$ cat src/rtl/hazard_fwd_ctrl.sv
`default_nettype none
// ============================================================================
// Module   : hazard_fwd_ctrl
// Purpose  : Hazard and forwarding controller for a 5-stage RV32I pipeline.
//            It produces registered per-source forwarding selects (EX > MEM >
//            WB > RF), load-use stalls with bubble insertion, and branch/jump
//            redirect flushes, sequenced by a RUN/STALL/FLUSH machine.
// Ports    : clk, rst                 clock / synchronous active-high reset
//            id_*_i                   ID instruction sources and valid
//            ex_/mem_/wb_*_i          destination address + write-back enables
//            ex_is_load_i             EX instruction is a load
//            ex_redirect_i            EX resolved a taken branch / JAL / JALR
//            fwd_sel_o                2 bits per source: 00 RF 01 EX 10 MEM 11 WB
//            stall_if_o, stall_id_o   hold PC / hold IF/ID
//            flush_id_o, flush_ex_o   zero IF/ID / bubble into ID/EX
//            pc_sel_o                 00 PC+4, 01 redirect target
//            instr_sel_o              00 fetched instruction, 10 NOP
//            stall_cnt_o, flush_cnt_o saturating perf counters
// Config   : `define HAZARD_PERF_CNT_EN to add the perf counters and ports.
// Revision : 1.0 - initial release
// ============================================================================
module hazard_fwd_ctrl #(
    parameter int REG_AW     = 5,
    parameter int NUM_SRC    = 2,
    parameter int LOAD_STALL = 1,
    parameter int FLUSH_CYC  = 2,
    parameter int CNT_W      = 16
) (
    input  logic                      clk,
    input  logic                      rst,
    input  logic                      id_valid_i,
    input  logic [NUM_SRC*REG_AW-1:0] id_rs_addr_i,
    input  logic [NUM_SRC-1:0]        id_rs_used_i,
    input  logic [REG_AW-1:0]         ex_rd_addr_i,
    input  logic                      ex_wb_en_i,
    input  logic                      ex_is_load_i,
    input  logic [REG_AW-1:0]         mem_rd_addr_i,
    input  logic                      mem_wb_en_i,
    input  logic [REG_AW-1:0]         wb_rd_addr_i,
    input  logic                      wb_wb_en_i,
    input  logic                      ex_redirect_i,
    output logic [2*NUM_SRC-1:0]      fwd_sel_o,
    output logic                      stall_if_o,
    output logic                      stall_id_o,
    output logic                      flush_id_o,
    output logic                      flush_ex_o,
    output logic [1:0]                pc_sel_o,
    output logic [1:0]                instr_sel_o
`ifdef HAZARD_PERF_CNT_EN
    ,
    output logic [CNT_W-1:0]          stall_cnt_o,
    output logic [CNT_W-1:0]          flush_cnt_o
`endif
);

    localparam int MAXC = (LOAD_STALL > FLUSH_CYC) ? LOAD_STALL : FLUSH_CYC;
    localparam int CW   = $clog2(MAXC) + 1;

    localparam logic [1:0] FWD_RF      = 2'b00;
    localparam logic [1:0] FWD_EX      = 2'b01;
    localparam logic [1:0] FWD_MEM     = 2'b10;
    localparam logic [1:0] FWD_WB      = 2'b11;
    localparam logic [1:0] PC_SEQ      = 2'b00;
    localparam logic [1:0] PC_REDIR    = 2'b01;
    localparam logic [1:0] INSTR_FETCH = 2'b00;
    localparam logic [1:0] INSTR_NOP   = 2'b10;

    typedef enum logic [1:0] {
        S_RUN   = 2'd0,
        S_STALL = 2'd1,
        S_FLUSH = 2'd2
    } state_t;

    state_t              state_q, state_d;
    logic [CW-1:0]       cnt_q, cnt_d;
    logic [2*NUM_SRC-1:0] fwd_sel_q, fwd_sel_d;
    logic [1:0]          instr_sel_q;
    logic [NUM_SRC-1:0]  ex_match;
    logic                load_hit;

    // Per-source match against each downstream destination; x0 never forwards.
    for (genvar i = 0; i < NUM_SRC; i++) begin : g_src
        logic [REG_AW-1:0] rs;
        logic              live;
        logic              m_ex, m_mem, m_wb;

        assign rs    = id_rs_addr_i[i*REG_AW +: REG_AW];
        assign live  = id_rs_used_i[i] & (|rs);
        assign m_ex  = live & ex_wb_en_i  & (rs == ex_rd_addr_i);
        assign m_mem = live & mem_wb_en_i & (rs == mem_rd_addr_i);
        assign m_wb  = live & wb_wb_en_i  & (rs == wb_rd_addr_i);

        assign ex_match[i]        = m_ex;
        assign fwd_sel_d[2*i +: 2] = m_ex  ? FWD_EX  :
                                     m_mem ? FWD_MEM :
                                     m_wb  ? FWD_WB  : FWD_RF;
    end

    assign load_hit = id_valid_i & ex_is_load_i & (|ex_match);

    always_ff @(posedge clk) begin
        if (rst) begin
            state_q     <= S_RUN;
            cnt_q       <= '0;
            fwd_sel_q   <= '0;
            instr_sel_q <= INSTR_FETCH;
        end else begin
            state_q     <= state_d;
            cnt_q       <= cnt_d;
            // Recomputed every cycle, so a held ID instruction picks up the
            // load result from MEM once the bubble has gone through.
            fwd_sel_q   <= fwd_sel_d;
            instr_sel_q <= (pc_sel_o == PC_REDIR) ? INSTR_NOP : INSTR_FETCH;
        end
    end

    always_comb begin
        state_d    = state_q;
        cnt_d      = cnt_q;
        stall_if_o = 1'b0;
        stall_id_o = 1'b0;
        flush_id_o = 1'b0;
        flush_ex_o = 1'b0;
        pc_sel_o   = PC_SEQ;

        case (state_q)
            S_RUN, S_STALL: begin
                if (ex_redirect_i) begin
                    // Redirect wins over a load-use hit (and aborts a running
                    // stall): the ID instruction is on the wrong path anyway.
                    pc_sel_o   = PC_REDIR;
                    flush_id_o = 1'b1;
                    flush_ex_o = 1'b1;
                    if (FLUSH_CYC > 1) begin
                        state_d = S_FLUSH;
                        cnt_d   = CW'(FLUSH_CYC - 1);
                    end else begin
                        state_d = S_RUN;
                    end
                end else if (state_q == S_STALL) begin
                    stall_if_o = 1'b1;
                    stall_id_o = 1'b1;
                    flush_ex_o = 1'b1;
                    cnt_d      = cnt_q - CW'(1);
                    if (cnt_q <= CW'(1)) begin
                        state_d = S_RUN;
                    end
                end else if (load_hit) begin
                    stall_if_o = 1'b1;
                    stall_id_o = 1'b1;
                    flush_ex_o = 1'b1;
                    if (LOAD_STALL > 1) begin
                        state_d = S_STALL;
                        cnt_d   = CW'(LOAD_STALL - 1);
                    end
                end
            end
            S_FLUSH: begin
                flush_id_o = 1'b1;
                if (ex_redirect_i) begin
                    pc_sel_o = PC_REDIR;
                    cnt_d    = CW'(FLUSH_CYC - 1);
                end else begin
                    cnt_d = cnt_q - CW'(1);
                    if (cnt_q <= CW'(1)) begin
                        state_d = S_RUN;
                    end
                end
            end
            default: begin
                state_d = S_RUN;
                cnt_d   = '0;
            end
        endcase

        if (rst) begin
            stall_if_o = 1'b0;
            stall_id_o = 1'b0;
            flush_id_o = 1'b0;
            flush_ex_o = 1'b0;
            pc_sel_o   = PC_SEQ;
        end
    end

    assign fwd_sel_o   = fwd_sel_q;
    assign instr_sel_o = instr_sel_q;

`ifdef HAZARD_PERF_CNT_EN
    logic [CNT_W-1:0] stall_cnt_q, flush_cnt_q;

    always_ff @(posedge clk) begin
        if (rst) begin
            stall_cnt_q <= '0;
            flush_cnt_q <= '0;
        end else begin
            if (stall_if_o && (stall_cnt_q != {CNT_W{1'b1}})) begin
                stall_cnt_q <= stall_cnt_q + CNT_W'(1);
            end
            if ((pc_sel_o == PC_REDIR) && (flush_cnt_q != {CNT_W{1'b1}})) begin
                flush_cnt_q <= flush_cnt_q + CNT_W'(1);
            end
        end
    end

    assign stall_cnt_o = stall_cnt_q;
    assign flush_cnt_o = flush_cnt_q;
`endif

endmodule
`default_nettype wire

$ cat config.mk
export PLATFORM = ihp-sg13g2
export DESIGN_NAME = hazard_fwd_ctrl
export DESIGN_NICKNAME = d
export VERILOG_FILES = /design/src/rtl/hazard_fwd_ctrl.sv
export SDC_FILE = /design/constraint.sdc
export NUM_CORES = 1
export LEC_CHECK = 0
export BUFFER_PORTS_ARGS = -buffer_cell sg13g2_buf_2
export CORE_AREA = 18 18 81 84
export DETAILED_ROUTE_END_ITERATION = 10
export DIE_AREA = 0 0 99 102
export GPL_TIMING_DRIVEN = 0
export HOLD_SLACK_MARGIN = 0.06
export PLACE_DENSITY = 0.66
export SETUP_SLACK_MARGIN = 0.2
export SLEW_MARGIN = 15
export SYNTH_ARGS = -nofsm -noshare
export SYNTH_HDL_FRONTEND = slang
export SYNTH_SLANG_ARGS = --single-unit
$ cat constraint.sdc
create_clock -name clk -period 1.55 [get_ports clk]
set_input_delay 0 -clock clk [delete_from_list [all_inputs] [get_ports clk]]
set_output_delay 0 -clock clk [all_outputs]
set_load 0.01 [all_outputs]
==> results by group, run 1 <==
Status
  – Status: completed

Die
  – Tap cell count: 0
  – Chip Width: 99 um
  – Core area: roughly 4000 um^2
  – Site Rows: 17
  – Initial Util: 0.363
  – Top-level port count: 47
  – Die H: ~100 um
  – Die area: roughly 10000 um^2

Place
  – Placer Congestion: 0.571
  – DP HPWL: between 3000 and 4000 um
  – Port Buf Inserts: 44
  – Placed insts: 155
  – Area post-placement: 1930 um^2

Global routing
  – Global-route wire length before repair: 5890 um
  – Grt ovf: 0
  – Gr usage total: 0.0531
  – Largest net degree at the start of global routing: 9
  – Vias in the first global route: roughly 950
  – Initial antenna violation count: 0

Yosys
  – Main synth FF type: dfrbpq_1
  – Sequential area share after synthesis: 0.303
  – Syn Area/Cell: 14.4 um^2
  – Most numerous cell in the Yosys netlist: xor2_1
  – Synth Register Bits: 9
  – Netlist cell types: 22
  – Synth area leader: dfrbpq_1
  – Cells after synthesis: 101
  – Mapped Area: 1460 um^2
  – Synth top area cells: dfrbpq_1 30%, xor2_1 24%, a21oi_1 7.5%
  – Synth Warn #: 1
  – Top cell type's share of synthesized area: 0.303
  – Post-synth top cells: 24 x xor2_1, 12 x a21oi_1, 9 x dfrbpq_1

Timing
  – Post-layout min period: 1070 ps
  – Fin crit share: 0.689
  – Max-slew violation count: 0
  – RSZ-0062 raised after global routing: no
  – Hold slack: 68.6 ps
  – Pins over their fanout limit: 0
  – Final hold violations: 0
  – Highest Clock Rate: 937 MHz
  – Worst Tran Pin Value: 223 ps
  – Worst-case clock skew: 7.67 ps
  – Setup TNS Final: 0 ps
  – Final setup violation count: 0
  – Slew headroom: 0.911

Drt
  – Via/cell ratio: 5.20
  – DR DRC count: 0
  – Vias post-DR: 852
  – Antenna-violating nets left: 0
  – Drt pass-1 iters: 4
  – 1st-iter DRT viols: 36
  – Routed length per placed instance: 22.8 um
  – WL final: 3740 um

Clock tree
  – Clock Latency Late Sink: 160 ps
  – Post-CTS Setup Bufs: 0
  – Clock transition at path regs: 60 ps
  – CTS tree: done
  – Root Driver: buf_2
  – Cts bufs inserted: 3
  – Number of H-tree branching levels: 1
  – CTS Buffer Depth: 2
  – Clock Sinks: 9

Power and ir drop
  – Clock network power share: 0.165
  – Switch share: 0.212
  – Leak: 0.128 uW
  – Psw: 115 uW
  – Int Pwr: between 400 and 500 uW
  – Power Dens Cells: about 270 nW/um^2
  – Comb power frac: 0.242
  – Sequential share of power: 0.592
  – VDD IR max: 0.628 mV
  – Total Power: 544 uW

Setup path
  – Crit path from: id_rs_addr_i[1]
  – R2r startpoint: state_q[0]$_SDFFE_PP0P_
  – Worst R2R Path Depth: 4
  – Element type at the critical path end: primary output
  – Arrival @ worst endpoint: 1070 ps
  – CP required: 1550 ps
  – Worst Setup Start Kind: input port
  – Crit path kind: in -> out
  – Worst Path Max Fanout: 4

Final layout
  – Design Area, Final: 2040 um^2
  – Share of cells above drive strength 1: 0.317
  – Area growth syn-to-layout: 40.3%
  – Number of diodes: 0
  – Final Non-Filler Cells: ~160
  – Fin nets: 200

Min path
  – Hold path cells: 3
  – Tightest Hold Check Type: in -> reg
  – Hold_sp: ex_wb_en_i

Job
  – Max-Cap Viols: 0
==> placed cells by master (no fill, tap or decap) <==
cell / instances
buf_1: 4
nor3_1: 3
a21o_1: 1
nand2_1: 3
dlygate4sd3_1: 5
tielo: 2
o21ai_1: 2
nand4_1: 6
inv_1: 8
nor2_1: 2
a21oi_2: 2
buf_2: 47
xnor2_1: 6
nor4_2: 2
tiehi: 9
nand2b_1: 5
xor2_1: 24
nor2b_1: 1
nor4_1: 6
and2_1: 2
or2_1: 2
inv_2: 1
a21oi_1: 12
dfrbpq_1: 9
==> state kept, by name, summed over array words and instances, names as in the netlist <==
| name | flops |
|---|---|
| instr_sel_o | 1 |
| state_q | 2 |
| fwd_sel_o | 4 |
| cnt_q | 2 |
==> routing by layer <==
| metal | global-route usage | wire length, um | vias up |
|---|---|---|---|
| Metal1 | - | - | 462 |
| Metal5 | 0 | 7 | - |
| Metal2 | 0.126 | 1750 | 361 |
| Metal4 | 0 | 140 | 2 |
| Metal3 | 0.0899 | 1840 | 27 |
==> critical path, stage by stage <==
cell and delay [ps]:
buf_2 90, xor2_1 120, nor4_2 140, nand4_1 240, a21o_1 180, a21oi_1 120, buf_1 90, buf_2 80
==> worst paths after layout <==
kind	endpoint	slack (ps)
worst max-delay path	stall_if_o	480
worst min-delay path	fwd_sel_o[2]$_SDFF_PP0_	70
worst max register to register	cnt_q[1]$_SDFFE_PP0P_	790
worst min register to register	state_q[0]$_SDFFE_PP0P_	310
==> power groups by stage <==
| stage | Clock, uW | Sequential, uW | Combinational (uW) |
|---|---|---|---|
| after floorplan | 0 | 327 | 62.1 |
| after global placement | 0 | 327 | 120 |
| after detailed placement | 0 | 327 | 124 |
| after CTS | 93.4 | 322 | 131 |
| after global routing | 104 | 322 | 146 |
| final | 89.8 | 322 | 132 |
==> per-stage QoR <==
step	util	setup slack [ps]
after floorplan	-	751
after global placement	0.479	515
after detailed placement	0.481	470
after CTS	0.509	463
after global routing	0.509	357
final	0.509	482
==> repair_timing <==
| action | CTS | global route |
|---|---|---|
| endpoints found under the setup margin | 0 | 0 |
| gates resized for setup | 0 | 0 |
| hold buffers | 5 | 0 |
| hold endpoints to repair | 5 | 0 |
==> area by class of cell <==
class,instances,area (um^2)
buffer,3,21.8
clock inverter,1,5.44
clock buffer,3,27.2
timing repair buffer,50,488
multi-input combinational,79,933
sequential,9,441
inverter,8,45.4
fill,260,1970
tie,11,79.8
==> cells by family (layout without fill, tap and decap cells) <==
kind of cell    Yosys count  after routing  share of synthesized area
flops                     9              9                      0.303
simple gates             32             32                      0.226
xor+xnor                 30             30                      0.299
buf+inv                  11             65                     0.0461
compound gates           17             17                      0.116
other cells               2             11                    0.00998
Note: power is estimated with default switching activity, not from simulation.
==> run 2: changes to the inputs <==
==> constraint.sdc (replaced) <==
create_clock -name clk -period 1.12 [get_ports clk]
set_input_delay 0 -clock clk [delete_from_list [all_inputs] [get_ports clk]]
set_output_delay 0 -clock clk [all_outputs]
set_load 0.01 [all_outputs]
==> results by group, run 2 (same netlist as run 1, synthesis figures left out) <==
Status
  – Status: completed

Setup path
  – Worst Setup Start Kind: input port
  – CP Depth: 9
  – Element type at the critical path end: primary output
  – Most frequent cell on the critical path: buf_1
  – Bufs and invs on worst path: 4
  – Crit-path leading delay family: simple AND/OR/NAND/NOR gates
  – Arrival @ worst endpoint: 950 ps
  – CP required: 1120 ps
  – Worst Path Max Fanout: 2
  – Crit path kind: in -> out
  – Worst R2R Path Depth: 4
  – Cell chain of the critical path: buf_16 > buf_1 > xor2_1 > nor4_2 > nand4_1 > a21o_1 > a21oi_2 > buf_1 > buf_2
  – CP max-delay cell: nand4_1
  – CP max stage delay: 180 ps
  – R2R setup slack: roughly 330 ps

Clock tree
  – Root Driver: buf_2
  – CTS Buffer Depth: 2
  – CTS tree: done
  – Clock Latency Late Sink: 160 ps
  – Clock transition at path regs: 50 ps
  – Clock Sinks: 9
  – Number of H-tree branching levels: 1
  – Cts bufs inserted: 3

Drt
  – Via/cell ratio: 5.10
  – WL final: 4050 um
  – 1st-iter DRT viols: 25
  – Routed length per placed instance: approximately 23 um
  – Vias post-DR: 897
  – Metal4 WL: 95 um
  – Drt pass-1 iters: 4
  – DR DRC count: 0
  – Antenna-violating nets left: 0
  – DRT Metal2 WL: around 2000 um
  – Metal3 wire len: 1900 um

Timing
  – Worst-case clock skew: 10.5 ps
  – Hold slack: 70.7 ps
  – Max-slew violation count: 0
  – Slew headroom: 0.929
  – Setup TNS Final: 0 ps
  – Pins over their fanout limit: 0
  – Final hold violations: 0
  – Post-layout min period: 951 ps
  – Fin crit share: 0.849
  – Final setup violation count: 0
  – Highest Clock Rate: 1050 MHz
  – RSZ-0062 raised after global routing: yes
  – Worst Tran Pin Value: ~180 ps

Die
  – Initial Util: 0.363
  – Core area: between 4000 and 5000 um^2
  – Chip Width: 99 um
  – Die area: about 10000 um^2
  – Top-level port count: 47
  – Tap cell count: 0
  – Die H: about 100 um
  – Site Rows: 17

Power and ir drop
  – Switch share: 0.211
  – VDD IR max: 5.57 mV
  – Sequential share of power: 0.565
  – Leak: about 0.12 uW
  – Comb power frac: 0.275
  – Int Pwr: just over 600 uW
  – Power Dens Cells: roughly 340 nW/um^2
  – Psw: ~170 uW
  – Clock network power share: 0.160

Final layout
  – Fillcell total: ~240
  – Fin nets: 212
  – Commonest non-fill, non-tap cell in the layout: buf_2
  – Commonest non-fill, non-tap cells in the layout: 39 x buf_2, 24 x xor2_1, 15 x buf_1
  – Area growth syn-to-layout: 59.4%
  – Number of diodes: 0
  – Number of flip-flops under the largest register name: 4
  – Share of cells above drive strength 1: 0.324

Min path
  – Hold path cells: 3
  – Tightest Hold Check Type: in -> reg

Global routing
  – Global-route wire length before repair: roughly 6000 um
  – Initial antenna violation count: 0
  – Grt ovf: 0
  – Gr usage total: 0.0543
  – Vias in the first global route: a little under 1k
  – Largest net degree at the start of global routing: 9

Place
  – DP HPWL: 3310 um
  – Port Buf Inserts: between 40 and 50
  – Placer Congestion: 0.571

Job
  – Max-Cap Viols: 0
==> run 2: cell count changes in the layout (fill, tap and decap cells not counted), moves of 3 or more <==
cell,delta
buf_16,+3
buf_2,-8
buf_1,+11
buf_8,+3
buf_4,+4
==> run 2: stage by stage <==
step                      utilization  cell area (um^2)  instances  setup WS (ps)  power [uW]
after CTS                       0.528              2120        171            194         760
after detailed placement        0.481              1930        155           39.7         625
after global routing            0.578              2320        176           71.7         826
final                           0.578              2320        176            169         790
after floorplan                     -              1520        110            321         538
after global placement          0.479              1920        154           85.3         618
==> run 2: worst reg2reg max path, delay by kind of cell (launching register included) <==
kind            cells  stage delay, ps
simple gates        1             140
compound gates      3             300
flops               1             230
==> run 2: power by group through the flow <==
stage	Sequential (uW)	Clock (uW)	Combinational, uW
floorplan	452	0	86.0
global placement	452	0	166
detailed placement	453	0	172
CTS	446	129	185
global route	445	145	236
finish	446	126	217
==> run 2: what timing repair did <==
action	in CTS	in global routing
setup buffers	8	5
setup endpoints to repair	3	5
gates cloned	0	0
hold buffers	4	0
endpoints found under the hold margin	5	0
pin swaps	9	11
resized for setup	5	16
==> run 2: cell type report <==
class                           count  area [um^2]  share of cell area
Clock inverter                      1         5.44             0.00235
Multi-Input combinational cell     79          954               0.412
Clock buffer                        3         27.2              0.0117
Inverter                            8         45.4              0.0196
Timing Repair Buffer               62          744               0.321
Tie cell                           11         79.8              0.0344
Buffer                              3         21.8             0.00939
Sequential cell                     9          441               0.190
==> run 2: final timing paths <==
kind	endpoint	from
min	fwd_sel_o[1]$_SDFF_PP0_	rst
max	stall_if_o	ex_rd_addr_i[2]
max reg2reg	cnt_q[1]$_SDFFE_PP0P_	state_q[0]$_SDFFE_PP0P_
min reg2reg	state_q[0]$_SDFFE_PP0P_	cnt_q[1]$_SDFFE_PP0P_
==> run 2: routing by layer <==
layer,GRT usage,share of wire,vias up
Metal1,-,-,486
Metal2,0.130,0.51,389
Metal3,0.0910,0.47,22
Metal4,0,0.023,0
Metal5,0,0,-
==> run 3: changes to the inputs <==
==> constraint.sdc (replaced) <==
create_clock -name clk -period 1 [get_ports clk]
set_input_delay 0 -clock clk [delete_from_list [all_inputs] [get_ports clk]]
set_output_delay 0 -clock clk [all_outputs]
set_load 0.01 [all_outputs]
==> results by group, run 3 (same netlist as run 1, synthesis figures left out) <==
Final layout
  – Area of the multi-input gates: 985 um^2
  – Fillcell total: 232
  – Fin nets: ~210
  – Core Util, Final: 0.605
  – Number of flip-flops under the largest register name: 4
  – Number of diodes: 0
  – Area growth syn-to-layout: 66.6%
  – Area occupied by registers: 445 um^2
  – Commonest non-fill, non-tap cells in the layout: 38 x buf_2, 24 x xor2_1, 14 x buf_1
  – Commonest non-fill, non-tap cell in the layout: buf_2
  – Share of cells above drive strength 1: 0.371

Power and ir drop
  – Int Pwr: 714 uW
  – Comb power frac: 0.291
  – Sequential share of power: 0.554
  – Psw: 188 uW
  – VDD IR max: 1.56 mV
  – Leak: approximately 0.12 uW
  – Power Dens Cells: ~370 nW/um^2
  – Switch share: 0.209
  – Total Power: 902 uW
  – Clock network power share: 0.155

Setup path
  – Worst Path Max Fanout: 2
  – Crit path kind: in -> reg
  – CP required: 1030 ps
  – Worst Setup Start Kind: input port
  – Element type at the critical path end: flip-flop
  – Arrival @ worst endpoint: between 900 and 1000 ps

Timing
  – Worst-case clock skew: 10.4 ps
  – Worst Tran Pin Value: between 150 and 200 ps
  – Post-layout min period: 923 ps
  – Max-slew violation count: 0
  – Highest Clock Rate: roughly 1100 MHz
  – RSZ-0062 raised after global routing: yes
  – Final hold violations: 0
  – Final setup violation count: 0
  – Pins over their fanout limit: 0
  – Fin crit share: 0.923
  – Slew headroom: 0.934

Status
  – Status: completed

Clock tree
  – Cts bufs inserted: 3
  – Clock transition at path regs: about 60 ps
  – Number of H-tree branching levels: 1
  – Clock Latency Late Sink: around 160 ps
  – CTS tree: done
  – CTS Buffer Depth: 2
  – Root Driver: buf_2
  – Clock Sinks: 9

Place
  – Placer Congestion: 0.571
  – DP HPWL: ~3300 um
  – Port Buf Inserts: 44

Job
  – Max-Cap Viols: 0

Die
  – Site Rows: 17
  – Die H: 102 um
  – Initial Util: 0.363
  – Die area: ~10000 um^2
  – Chip Width: between 90 and 100 um
  – Top-level port count: 47
  – Tap cell count: 0
  – Core area: between 4000 and 5000 um^2

Drt
  – Via/cell ratio: between 5 and 6
  – Routed length per placed instance: 23.8 um
  – 1st-iter DRT viols: 43
  – Antenna-violating nets left: 0
  – WL final: about 4200 um
  – DR DRC count: 0
  – Vias post-DR: 912
  – Drt pass-1 iters: 6

Global routing
  – Global-route wire length before repair: 6310 um
  – Vias in the first global route: 997
  – Grt ovf: 0
  – Largest net degree at the start of global routing: 9
  – Gr usage total: 0.0572
  – Initial antenna violation count: 0

Min path
  – Tightest Hold Check Type: in -> reg
[run 3: worst paths after layout]
| kind | start | endpoint | slack, ps | cells after the start |
|---|---|---|---|---|
| setup reg to reg | state_q[1]$_SDFFE_PP0P_ | cnt_q[1]$_SDFFE_PP0P_ | 240 | 5 |
| setup / recovery | id_rs_addr_i[8] | fwd_sel_o[3]$_SDFF_PP0_ | 80 | 12 |
| hold reg to reg | cnt_q[1]$_SDFFE_PP0P_ | state_q[0]$_SDFFE_PP0P_ | 320 | 2 |
| hold / removal | rst | state_q[1]$_SDFFE_PP0P_ | 70 | 4 |
[run 3: layout make-up]
| class | instances | area share |
|---|---|---|
| plain buffers | 3 | 0.00898 |
| flip-flops and latches | 9 | 0.183 |
| clock buffers | 3 | 0.0112 |
| tie cells | 11 | 0.0329 |
| repair buffers | 61 | 0.335 |
| multi-input cells | 79 | 0.406 |
| inverters | 8 | 0.0195 |
| clock inverters | 1 | 0.00225 |
[run 3: power groups by stage]
stage          logic (uW)  clock network [uW]  registers (uW)
3_3_place_gp          186                   0             507
3_5_place_dp          193                   0             507
4_1_cts               250                 145             499
6_report              262                 140             500
5_1_grt               285                 162             500
2_1_floorplan        96.3                   0             507
[run 3: metrics by stage]
step / setup WS, ps / hold WS [ps] / instances / area (um^2) / TNS [ps]
after detailed placement: -80.3 / 184 / 155 / 1930 / -107
after global placement: -34.7 / 173 / 154 / 1920 / -34.7
after CTS: 109 / 68.3 / 173 / 2360 / 0
after floorplan: 201 / 41.7 / 110 / 1520 / 0
final: 76.6 / 69.2 / 175 / 2420 / 0
after global routing: -38.6 / 83.9 / 175 / 2420 / -77.0
[run 3: critical path, cell delays in order]
cell and delay [ps]:
buf_16 60, xor2_1 100, nor4_2 140, nand4_1 160, buf_1 110, buf_1 60, buf_1 60, buf_1 60
buf_1 60, buf_2 70, nand2b_1 40, a21oi_1 30
[run 3: routing by layer]
metal / global-route usage / vias up / part of all wire / wire (um)
Metal1: - / 485 / - / -
Metal2: 0.139 / 405 / 0.50 / 2100
Metal3: 0.0940 / 22 / 0.47 / 1960
Metal4: 0 / 0 / 0.027 / 114
Metal5: 0 / - / 0 / 0
[run 3: repair_timing]
item                                   4_1_cts  5_1_grt
hold buffers                                 4        0
resized for setup                           25       10
setup endpoints to repair                    3        9
setup buffers                               10        2
endpoints found under the hold margin        5        0
pin swaps                                   12        0
